<file path="src/rtl/baw_turn_sequencer.sv">
// baw_turn_sequencer: debounced button front end and round sequencer for the Black-and-White card game
module baw_turn_sequencer #(
    parameter logic [19:0] DB_CYCLES  = 20'd1_000_000,
    parameter int          MAX_ROUNDS = 9,
    parameter int          WIN_TARGET = 5
) (
    input  logic       clk,
    input  logic       reset,
    input  logic       btn_start,
    input  logic       btn_commit,
    input  logic       btn_abort,
    input  logic [8:0] card_sel,
    input  logic [1:0] match_result,
    output logic [2:0] state,
    output logic       p1_commit,
    output logic       p2_commit,
    output logic [3:0] hand_idx,
    output logic [8:0] p1_used,
    output logic [8:0] p2_used,
    output logic       score_pulse,
    output logic [3:0] round,
    output logic [3:0] p1_wins,
    output logic [3:0] p2_wins,
    output logic       leader,
    output logic       sel_error,
    output logic       game_over,
    output logic [1:0] winner
);
    typedef enum logic [2:0] {
        IDLE = 3'd0, LEAD = 3'd1, FOLLOW = 3'd2, SETTLE = 3'd3,
        RESOLVE = 3'd4, SHOW = 3'd5, DONE = 3'd6
    } state_t;
    localparam logic [3:0] MAX_R = 4'(MAX_ROUNDS);
    localparam logic [3:0] WIN_T = 4'(WIN_TARGET);
    logic [2:0] raw, ev;
    assign raw = {btn_abort, btn_commit, btn_start};
    for (genvar b = 0; b < 3; b++) begin : g_db
        logic        s1_q, s2_q, lvl_q, lvl_p_q;
        logic [19:0] cnt_q;
        // two-flop synchronizer, then accept a new level after DB_CYCLES consecutive differing samples
        always_ff @(posedge clk or posedge reset) begin
            if (reset) begin
                s1_q    <= 1'b0;
                s2_q    <= 1'b0;
                lvl_q   <= 1'b0;
                lvl_p_q <= 1'b0;
                cnt_q   <= '0;
            end else begin
                s1_q    <= raw[b];
                s2_q    <= s1_q;
                lvl_p_q <= lvl_q;
                if (s2_q == lvl_q) cnt_q <= '0;
                else if (cnt_q == DB_CYCLES - 20'd1) begin
                    lvl_q <= s2_q;
                    cnt_q <= '0;
                end else cnt_q <= cnt_q + 20'd1;
            end
        end
        assign ev[b] = lvl_q & ~lvl_p_q;
    end
    logic start_ev, commit_ev, abort_ev;
    assign {abort_ev, commit_ev, start_ev} = ev;
    state_t     state_q, state_d;
    logic [8:0] sel1_q, sel_q, p1u_q, p1u_d, p2u_q, p2u_d;
    logic [3:0] round_q, round_d, p1w_q, p1w_d, p2w_q, p2w_d, hidx_q, hidx_d, idx;
    logic       leader_q, leader_d, err_q, err_d, p1c_q, p1c_d, p2c_q, p2c_d, score_q, score_d;
    logic       actor, sel_ok;
    // one-hot switch position to card value
    always_comb begin
        idx = 4'd0;
        for (int k = 0; k < 9; k++) if (sel_q[k]) idx = 4'(k);
    end
    // actor is the leader in LEAD and the other player in FOLLOW
    assign actor  = (state_q == FOLLOW) ^ leader_q;
    assign sel_ok = $onehot(sel_q) && ~|(sel_q & (actor ? p2u_q : p1u_q));
    // next-state and datapath updates; abort overrides every other event
    always_comb begin
        state_d  = state_q;
        p1u_d    = p1u_q;
        p2u_d    = p2u_q;
        round_d  = round_q;
        p1w_d    = p1w_q;
        p2w_d    = p2w_q;
        leader_d = leader_q;
        err_d    = err_q;
        hidx_d   = hidx_q;
        p1c_d    = 1'b0;
        p2c_d    = 1'b0;
        score_d  = 1'b0;
        if (abort_ev || ((state_q == IDLE || state_q == DONE) && start_ev)) begin
            state_d  = abort_ev ? IDLE : LEAD;
            p1u_d    = '0;
            p2u_d    = '0;
            round_d  = '0;
            p1w_d    = '0;
            p2w_d    = '0;
            leader_d = 1'b0;
            err_d    = 1'b0;
        end else begin
            case (state_q)
                LEAD, FOLLOW: if (commit_ev) begin
                    err_d = ~sel_ok;
                    if (sel_ok) begin
                        hidx_d  = idx;
                        state_d = (state_q == LEAD) ? FOLLOW : SETTLE;
                        p1u_d   = actor ? p1u_q : (p1u_q | sel_q);
                        p2u_d   = actor ? (p2u_q | sel_q) : p2u_q;
                        p1c_d   = ~actor;
                        p2c_d   = actor;
                    end
                end
                SETTLE:  state_d = RESOLVE;
                RESOLVE: begin
                    p1w_d    = p1w_q + {3'd0, match_result == 2'b01 && p1w_q != 4'hF};
                    p2w_d    = p2w_q + {3'd0, match_result == 2'b10 && p2w_q != 4'hF};
                    leader_d = (match_result == 2'b01) ? 1'b0 : (match_result == 2'b10) ? 1'b1 : leader_q;
                    round_d  = round_q + {3'd0, round_q != 4'hF};
                    score_d  = 1'b1;
                    state_d  = SHOW;
                end
                SHOW:    state_d = (p1w_q == WIN_T || p2w_q == WIN_T || round_q == MAX_R) ? DONE : LEAD;
                IDLE, DONE: state_d = state_q;
                default: state_d = IDLE;
            endcase
        end
    end
    // state, game registers and registered strobes
    always_ff @(posedge clk or posedge reset) begin
        if (reset) begin
            state_q  <= IDLE;
            sel1_q   <= '0;
            sel_q    <= '0;
            p1u_q    <= '0;
            p2u_q    <= '0;
            round_q  <= '0;
            p1w_q    <= '0;
            p2w_q    <= '0;
            hidx_q   <= '0;
            leader_q <= 1'b0;
            err_q    <= 1'b0;
            p1c_q    <= 1'b0;
            p2c_q    <= 1'b0;
            score_q  <= 1'b0;
        end else begin
            state_q  <= state_d;
            sel1_q   <= card_sel;
            sel_q    <= sel1_q;
            p1u_q    <= p1u_d;
            p2u_q    <= p2u_d;
            round_q  <= round_d;
            p1w_q    <= p1w_d;
            p2w_q    <= p2w_d;
            hidx_q   <= hidx_d;
            leader_q <= leader_d;
            err_q    <= err_d;
            p1c_q    <= p1c_d;
            p2c_q    <= p2c_d;
            score_q  <= score_d;
        end
    end
    assign state       = state_q;
    assign p1_commit   = p1c_q;
    assign p2_commit   = p2c_q;
    assign hand_idx    = hidx_q;
    assign p1_used     = p1u_q;
    assign p2_used     = p2u_q;
    assign score_pulse = score_q;
    assign round       = round_q;
    assign p1_wins     = p1w_q;
    assign p2_wins     = p2w_q;
    assign leader      = leader_q;
    assign sel_error   = err_q;
    assign game_over   = (state_q == DONE);
    assign winner      = !game_over ? 2'b00 : (p1w_q > p2w_q) ? 2'b01 : (p2w_q > p1w_q) ? 2'b10 : 2'b11;
endmodule

</file>
<file path="config.mk">
export PLATFORM = asap7
export DESIGN_NAME = baw_turn_sequencer
export DESIGN_NICKNAME = d
export VERILOG_FILES = /design/src/rtl/baw_turn_sequencer.sv
export SDC_FILE = /design/constraint.sdc
export NUM_CORES = 1
export LEC_CHECK = 0
export ABC_AREA = 1
export BUFFER_PORTS_ARGS = -buffer_cell BUFx2_ASAP7_75t_R
export CAP_MARGIN = 20
export CELL_PAD_IN_SITES_DETAIL_PLACEMENT = 0
export CELL_PAD_IN_SITES_GLOBAL_PLACEMENT = 1
export CORE_ASPECT_RATIO = 0.6
export CORE_MARGIN = 3
export CORE_UTILIZATION = 35
export CORNER = BC
export CTS_CLUSTER_SIZE = 30
export DETAILED_ROUTE_END_ITERATION = 6
export GPL_ROUTABILITY_DRIVEN = 0
export MAX_ROUTING_LAYER = M5
export PLACE_DENSITY = 0.69
export REMOVE_ABC_BUFFERS = 1
export SYNTH_ARGS = -nofsm -noshare
export SYNTH_HDL_FRONTEND = slang
export SYNTH_SLANG_ARGS = --single-unit
</file>
<file path="constraint.sdc">
# times in ps, capacitances in fF
create_clock -name clk -period 435 [get_ports clk]
set_clock_uncertainty 20 [all_clocks]
set_input_delay 87 -clock clk [delete_from_list [all_inputs] [get_ports clk]]
set_output_delay 87 -clock clk [all_outputs]
set_load 2 [all_outputs]
</file>
==> results of run 1 <==
==> sequential cells by signal, summed over array words and instances, names as in the netlist, 4 cells and up <==
register and flops:
p1_used 9, g_db.cnt_q 60, hand_idx 4, p1_wins 4, p2_wins 4, p2_used 9
sel1_q 9, sel_q 9, round 4
==> power breakdown <==
part / leakage (nW) / internal (mW) / switching [mW] / total [mW]
combinational: 38.8 / 0.0176 / 0.0442 / 0.0619
sequential: 13.7 / 0.281 / 0.00619 / 0.287
clock: 7.14 / 0.455 / 0.215 / 0.670
total: 59.6 / 0.754 / 0.266 / 1.02
==> metal layers <==
metal | vias to the layer above | share of wire [%] | GRT usage, %
M2 | 3800 | 48 | 12.4
M5 | 0 | 2.5 | 1.32
M4 | 57 | 7.2 | 1.73
M6 | 0 | 0 | -
M1 | 2561 | - | -
M3 | 265 | 42 | 7.37
M7 | - | 0 | -
==> placed cells by master, fill, tap and decap left out, types with 3 or more instances in the layout <==
cell	n
AND2x2	33
AND3x1	50
AND4x1	8
AND5x1	3
AO21x1	35
AOI21x1	48
AOI22x1	3
BUFx12	4
BUFx16f	16
BUFx2	62
BUFx8	4
DFFASRHQNx1	132
INVx1	146
INVx2	4
INVx3	3
INVx4	4
NAND2x1	67
NAND3x1	5
NOR2x1	64
NOR2x2	3
OA211x2	5
OA21x2	28
OAI21x1	20
OAI22x1	4
OR2x2	5
OR4x1	12
OR5x1	3
TIEHIx1	132
XNOR2x2	4
XOR2x2	5
==> worst max-delay path by stage <==
stage | start | to | slack, ps | cells past startpoint
after floorplan | sel_q[3] | p2_used[0] | 60 | 13
after global placement | sel_q[3] | p2_used[2] | 30 | 13
after detailed placement | sel_q[3] | p2_used[4] | 25 | 13
after CTS | sel_q[3] | p2_used[4] | 22 | 13
after global routing | sel_q[3] | p2_used[7] | 7 | 13
final | sel_q[3] | p2_used[2] | 23 | 13
==> cell type report <==
type | count | area [um^2]
fillers | 1439 | 157
multi-input cells | 422 | 42.6
tie cells | 132 | 5.77
clock inverters | 5 | 0.423
clock buffers | 26 | 6.91
flip-flops and latches | 132 | 50.0
well taps | 94 | 2.74
inverters | 153 | 6.87
repair buffers | 63 | 4.69
==> worst max-delay path, cell delays in order, from the launching register on <==
cell,delay (ps)
DFFASRHQNx1,48
INVx1,28
FAx1,95
XOR2x2,37
NAND2x1,14
NAND2x1,10
AOI21x1,15
NAND2x1,10
NOR2x1,12
NAND2x2,11
NOR2x2,14
AND3x1,54
NAND2x1,14
AOI21x1,11
==> kinds of logic after synthesis <==
kind of cell	after synthesis
adders and majority gates	2
buffers and inverters	164
xor gates and xnor gates	9
DFF	132
AOI/OAI and AO/OA	150
and+or+nand+nor	261
other	1
==> reports/metrics.yaml, run 1 <==
logic_synthesis:
  synthXorXnorAreaFrac_pct: 1.43
  synth_comb_area_leader: "simple AND/OR/NAND/NOR gates"
  synth_seq_cells: 132
  netlist_area_um2: 101
  ys_types: 42
  async_flop_share_pct: 100
  netlist_top_cells_area: "DFFASRHQNx1 50%, INVx1 6.4%, NAND2x1 5.8%, AOI21x1 5.6%, NOR2x1 5.6%"
  synthSimpleGateAreaFrac_pct: 24.3
  synth_compound_area_share_pct: 16.3
  synth_adder_area_share_pct: 0.333
  synth_area_per_cell_um2: 0.140
  ys_top_cells_by_count: "147 x INVx1, 132 x DFFASRHQNx1, 67 x NAND2x1"
  synth_top_cell_by_area: "DFFASRHQNx1"
  synthFlopType: "DFFASRHQNx1"
  postSynthCellCount: 719
  yosysMostFrequentCell: "INVx1"
  ys_warn_count: 1
  seq_area_frac_synth_pct: 49.7
  yosys.area.top_type_share_pct: 49.7
floorplanning:
  io_pins: 61
  fp.dieH_um: 19.1
  start_util_pct: 36.4
  dieWidth_um: 27.9
  coreArea_um2: 277
  rows: 47
  dieArea_um2: 534
sta:
  tns_ps: 0
  worst_pin_slew_ps: 177
  slew_headroom_pct: 44.6
  fin_crit_sh_pct: 94.8
  finalHoldViolCount: 0
  setup_viol: 0
  postLayoutSetupSlackWorst_ps: 22.5
  period_needed_ps: 412
  rsz0062_at_grt: "false"
  slew_viol_final: 0
  fmax_mhz: 2420
  fin_hold_ws_ps: 4.50
clock_tree:
  clk_latency_ps: 61
  numClockSinks: 132
  cts_resized: 0
  cts_buffers: 17
  clock_path_buffers: 2
  cts_tree: "built"
  ctsHoldBuffers: 0
  clockRootBuffer: "BUFx8"
  h-tree-depth: 4
  clk_pin_slew_ps: 9
  postCtsSetupBuffers: 0
placement:
  dp_cells: 996
  dp_slack_ps: 24.7
  dpl_cell_area_um2: 113
  numPortBuffers: 60
  dp_hpwl_mm: 1.55
critical_path:
  cp.arrival_ps: 436
  end_kind: "register"
  rrSetupSlack_ps: 23
  r2r-start: "sel_q[3]"
  crit_path_max_fanout: 10
  start_kind: "register"
  rr_worst_depth: 13
  worstSetupPathType: "reg -> reg"
  rr_endpoint: "p2_used[2]"
  required_ps: 458
route:
  route.m4.wl_um: 144
  routedWlPerCell_um: 1.96
  via_per_inst: 6.51
  wirelength_mm: 2.01
  drtIter0Drc: 191
  wl_m2_um: 973
  firstDrtPassIters: 3
  wl_m3_um: 841
  ant_nets: 0
  drcViolationCount: 0
  vias: 6683
outcome:
  status: "completed"
global_routing:
  grt_pass1_vias: 5667
  grt_pass1_wl_mm: 3.13
  grt_usage_pct: 6.02
  grt_max_degree: 64
  overflow: 0
worst_hold_path:
  min_to: "g_db[2].s1_q"
  hp-class: "in -> reg"
  hold_start: "btn_abort"
  holdPathStages: 1
power:
  p_total_mw: 1.02
  p_per_area_nw_per_um2: 8490
  ir_drop_uv: 3960
  power_leakage_nw: 59.6
final_layout:
  stdcell_area_um2: 120
  area_growth_pct: 19.3
  drive_gt1_share_pct: 20.5
  finalNonFillerCells: 1027
  utilization_pct: 43.4
  nets: 938
  num_antenna_cells: 0
flow_run:
  drv_cap: 0
(Power assumes the default switching activity.)
==> inputs of run 2 (changes only) <==
--- a/config.mk
+++ b/config.mk
@@ -14,6 +14,7 @@
 export CORE_MARGIN = 3
 export CORE_UTILIZATION = 35
 export CORNER = BC
+export CTS_BUF_LIST = BUFx4_ASAP7_75t_R
 export CTS_CLUSTER_SIZE = 30
 export DETAILED_ROUTE_END_ITERATION = 6
 export GPL_ROUTABILITY_DRIVEN = 0
==> reports/metrics.yaml, run 2 (same netlist as run 1, synthesis figures left out) <==
route:
  firstDrtPassIters: 3
  wirelength_mm: 2.01
  ant_nets: 0
  drtIter0Drc: 147
  routedWlPerCell_um: 1.96
  drcViolationCount: 0
  vias: 6663
  via_per_inst: 6.49
critical_path:
  cp.arrival_ps: 435
  path_cells: "INVx1, FAx1, XOR2x2, NAND2x1, NAND2x1, AOI21x1, NAND2x1, NOR2x1, NAND2x2, NOR2x2, AND3x1, NAND2x1, AOI21x1"
  required_ps: 456
  end_kind: "register"
  rr_worst_depth: 13
  start_kind: "register"
  worstSetupPathType: "reg -> reg"
  crit_path_max_fanout: 10
  rrSetupSlack_ps: 21
  worst_path_max_delay_cell: "FAx1"
  r2r-start: "sel_q[3]"
  cp_common_cell: "NAND2x1"
  critical_path.top_delay_family: "simple AND/OR/NAND/NOR gates"
  worst-path-buf-inv: 1
  max_stage_delay_ps: 95
  rr_endpoint: "p2_used[4]"
clock_tree:
  cts_buffers: 17
  clk_latency_ps: 57
  cts_resized: 0
  ctsHoldBuffers: 0
  postCtsSetupBuffers: 0
  clk_pin_slew_ps: 19
  numClockSinks: 132
  h-tree-depth: 4
  clockRootBuffer: "BUFx4"
  clock_path_buffers: 2
  cts_tree: "built"
floorplanning:
  rows: 47
  fp.dieH_um: 19.1
  io_pins: 61
  dieWidth_um: 27.9
  dieArea_um2: 534
  start_util_pct: 36.4
  coreArea_um2: 277
sta:
  slew_viol_final: 0
  slew_headroom_pct: 42.7
  rsz0062_at_grt: "false"
  fin_crit_sh_pct: 95.3
  fin_hold_ws_ps: 6.36
  fmax_mhz: 2410
  finalHoldViolCount: 0
  setup_viol: 0
  tns_ps: 0
  period_needed_ps: 414
  worst_pin_slew_ps: 183
final_layout:
  stdcell_area_um2: 116
  num_antenna_cells: 0
  final_common_cell: "INVx1"
  final_cell_mix: "146 x INVx1, 132 x DFFASRHQNx1, 132 x TIEHIx1"
  area_growth_pct: 14.8
  nets: 938
  drive_gt1_share_pct: 20.5
  largest_register_ffs: 60
  top_register: "g_db.cnt_q"
global_routing:
  grt_pass1_vias: 5689
  grt_pass1_wl_mm: 3.13
  overflow: 0
  grt_usage_pct: 6.01
  grt_max_degree: 64
power:
  p_total_uw: 635
  power_leakage_nw: 54.4
  p_per_area_nw_per_um2: 5500
  ir_drop_uv: 3130
worst_hold_path:
  hp-class: "in -> reg"
  hold_start: "card_sel[5]"
  holdPathStages: 1
  min_to: "sel1_q[5]"
flow_run:
  drv_cap: 0
placement:
  dp_hpwl_mm: 1.55
  dpl_cell_area_um2: 113
  numPortBuffers: 60
outcome:
  status: "completed"
-- run 2: per-layer routing --
metal  up-vias  routed length, um  part of all wire (%)  global-route usage [%]
M1        2561                  -                     -                       -
M2        3781                974                    48                    12.3
M3         269                846                    42                    7.40
M4          52                144                   7.2                    1.96
M5           0                 45                   2.2                    1.08
M6           0                  0                     0                       -
M7           -                  0                     0                       -
-- run 2: worst reg2reg max path, delay by kind of cell (launching register included) --
kind | cells | stage delay (ps)
adders and majority gates | 1 | 96
AOI/OAI and AO/OA | 2 | 27
xor gates and xnor gates | 1 | 38
buffers and inverters | 1 | 28
and+or+nand+nor | 8 | 140
DFF | 1 | 50
-- run 2: area by class of cell --
cell class | instances | area (um^2)
clock buffer | 19 | 1.94
timing repair buffer | 63 | 4.69
tap | 94 | 2.74
clock inverter | 12 | 0.831
sequential | 132 | 50.0
multi-input combinational | 422 | 42.6
inverter | 153 | 6.87
tie | 132 | 5.77
fill | 1478 | 161
-- run 2: worst max-delay path by stage --
stage	start	to	slack, ps	cells past startpoint
2_1_floorplan	sel_q[3]	p2_used[0]	60	13
3_3_place_gp	sel_q[3]	p2_used[2]	30	13
3_5_place_dp	sel_q[3]	p2_used[4]	25	13
4_1_cts	sel_q[3]	p2_used[4]	20	13
5_1_grt	sel_q[3]	p2_used[4]	6	13
6_report	sel_q[3]	p2_used[4]	21	13
-- run 2: through the flow --
step,utilization (%),setup slack [ps],std cells
floorplan,-,59.9,839
global placement,40.7,30.2,996
detailed placement,40.7,24.7,996
CTS,41.7,20.2,1027
global route,41.7,6.00,1027
finish,41.7,20.7,1027
-- run 2: where the power goes --
| part | leakage (nW) | total, mW | internal [mW] | switching (mW) |
|---|---|---|---|---|
| clock | 1.98 | 0.288 | 0.115 | 0.173 |
| sequential | 13.7 | 0.285 | 0.279 | 0.00620 |
| combinational | 38.8 | 0.0619 | 0.0176 | 0.0442 |
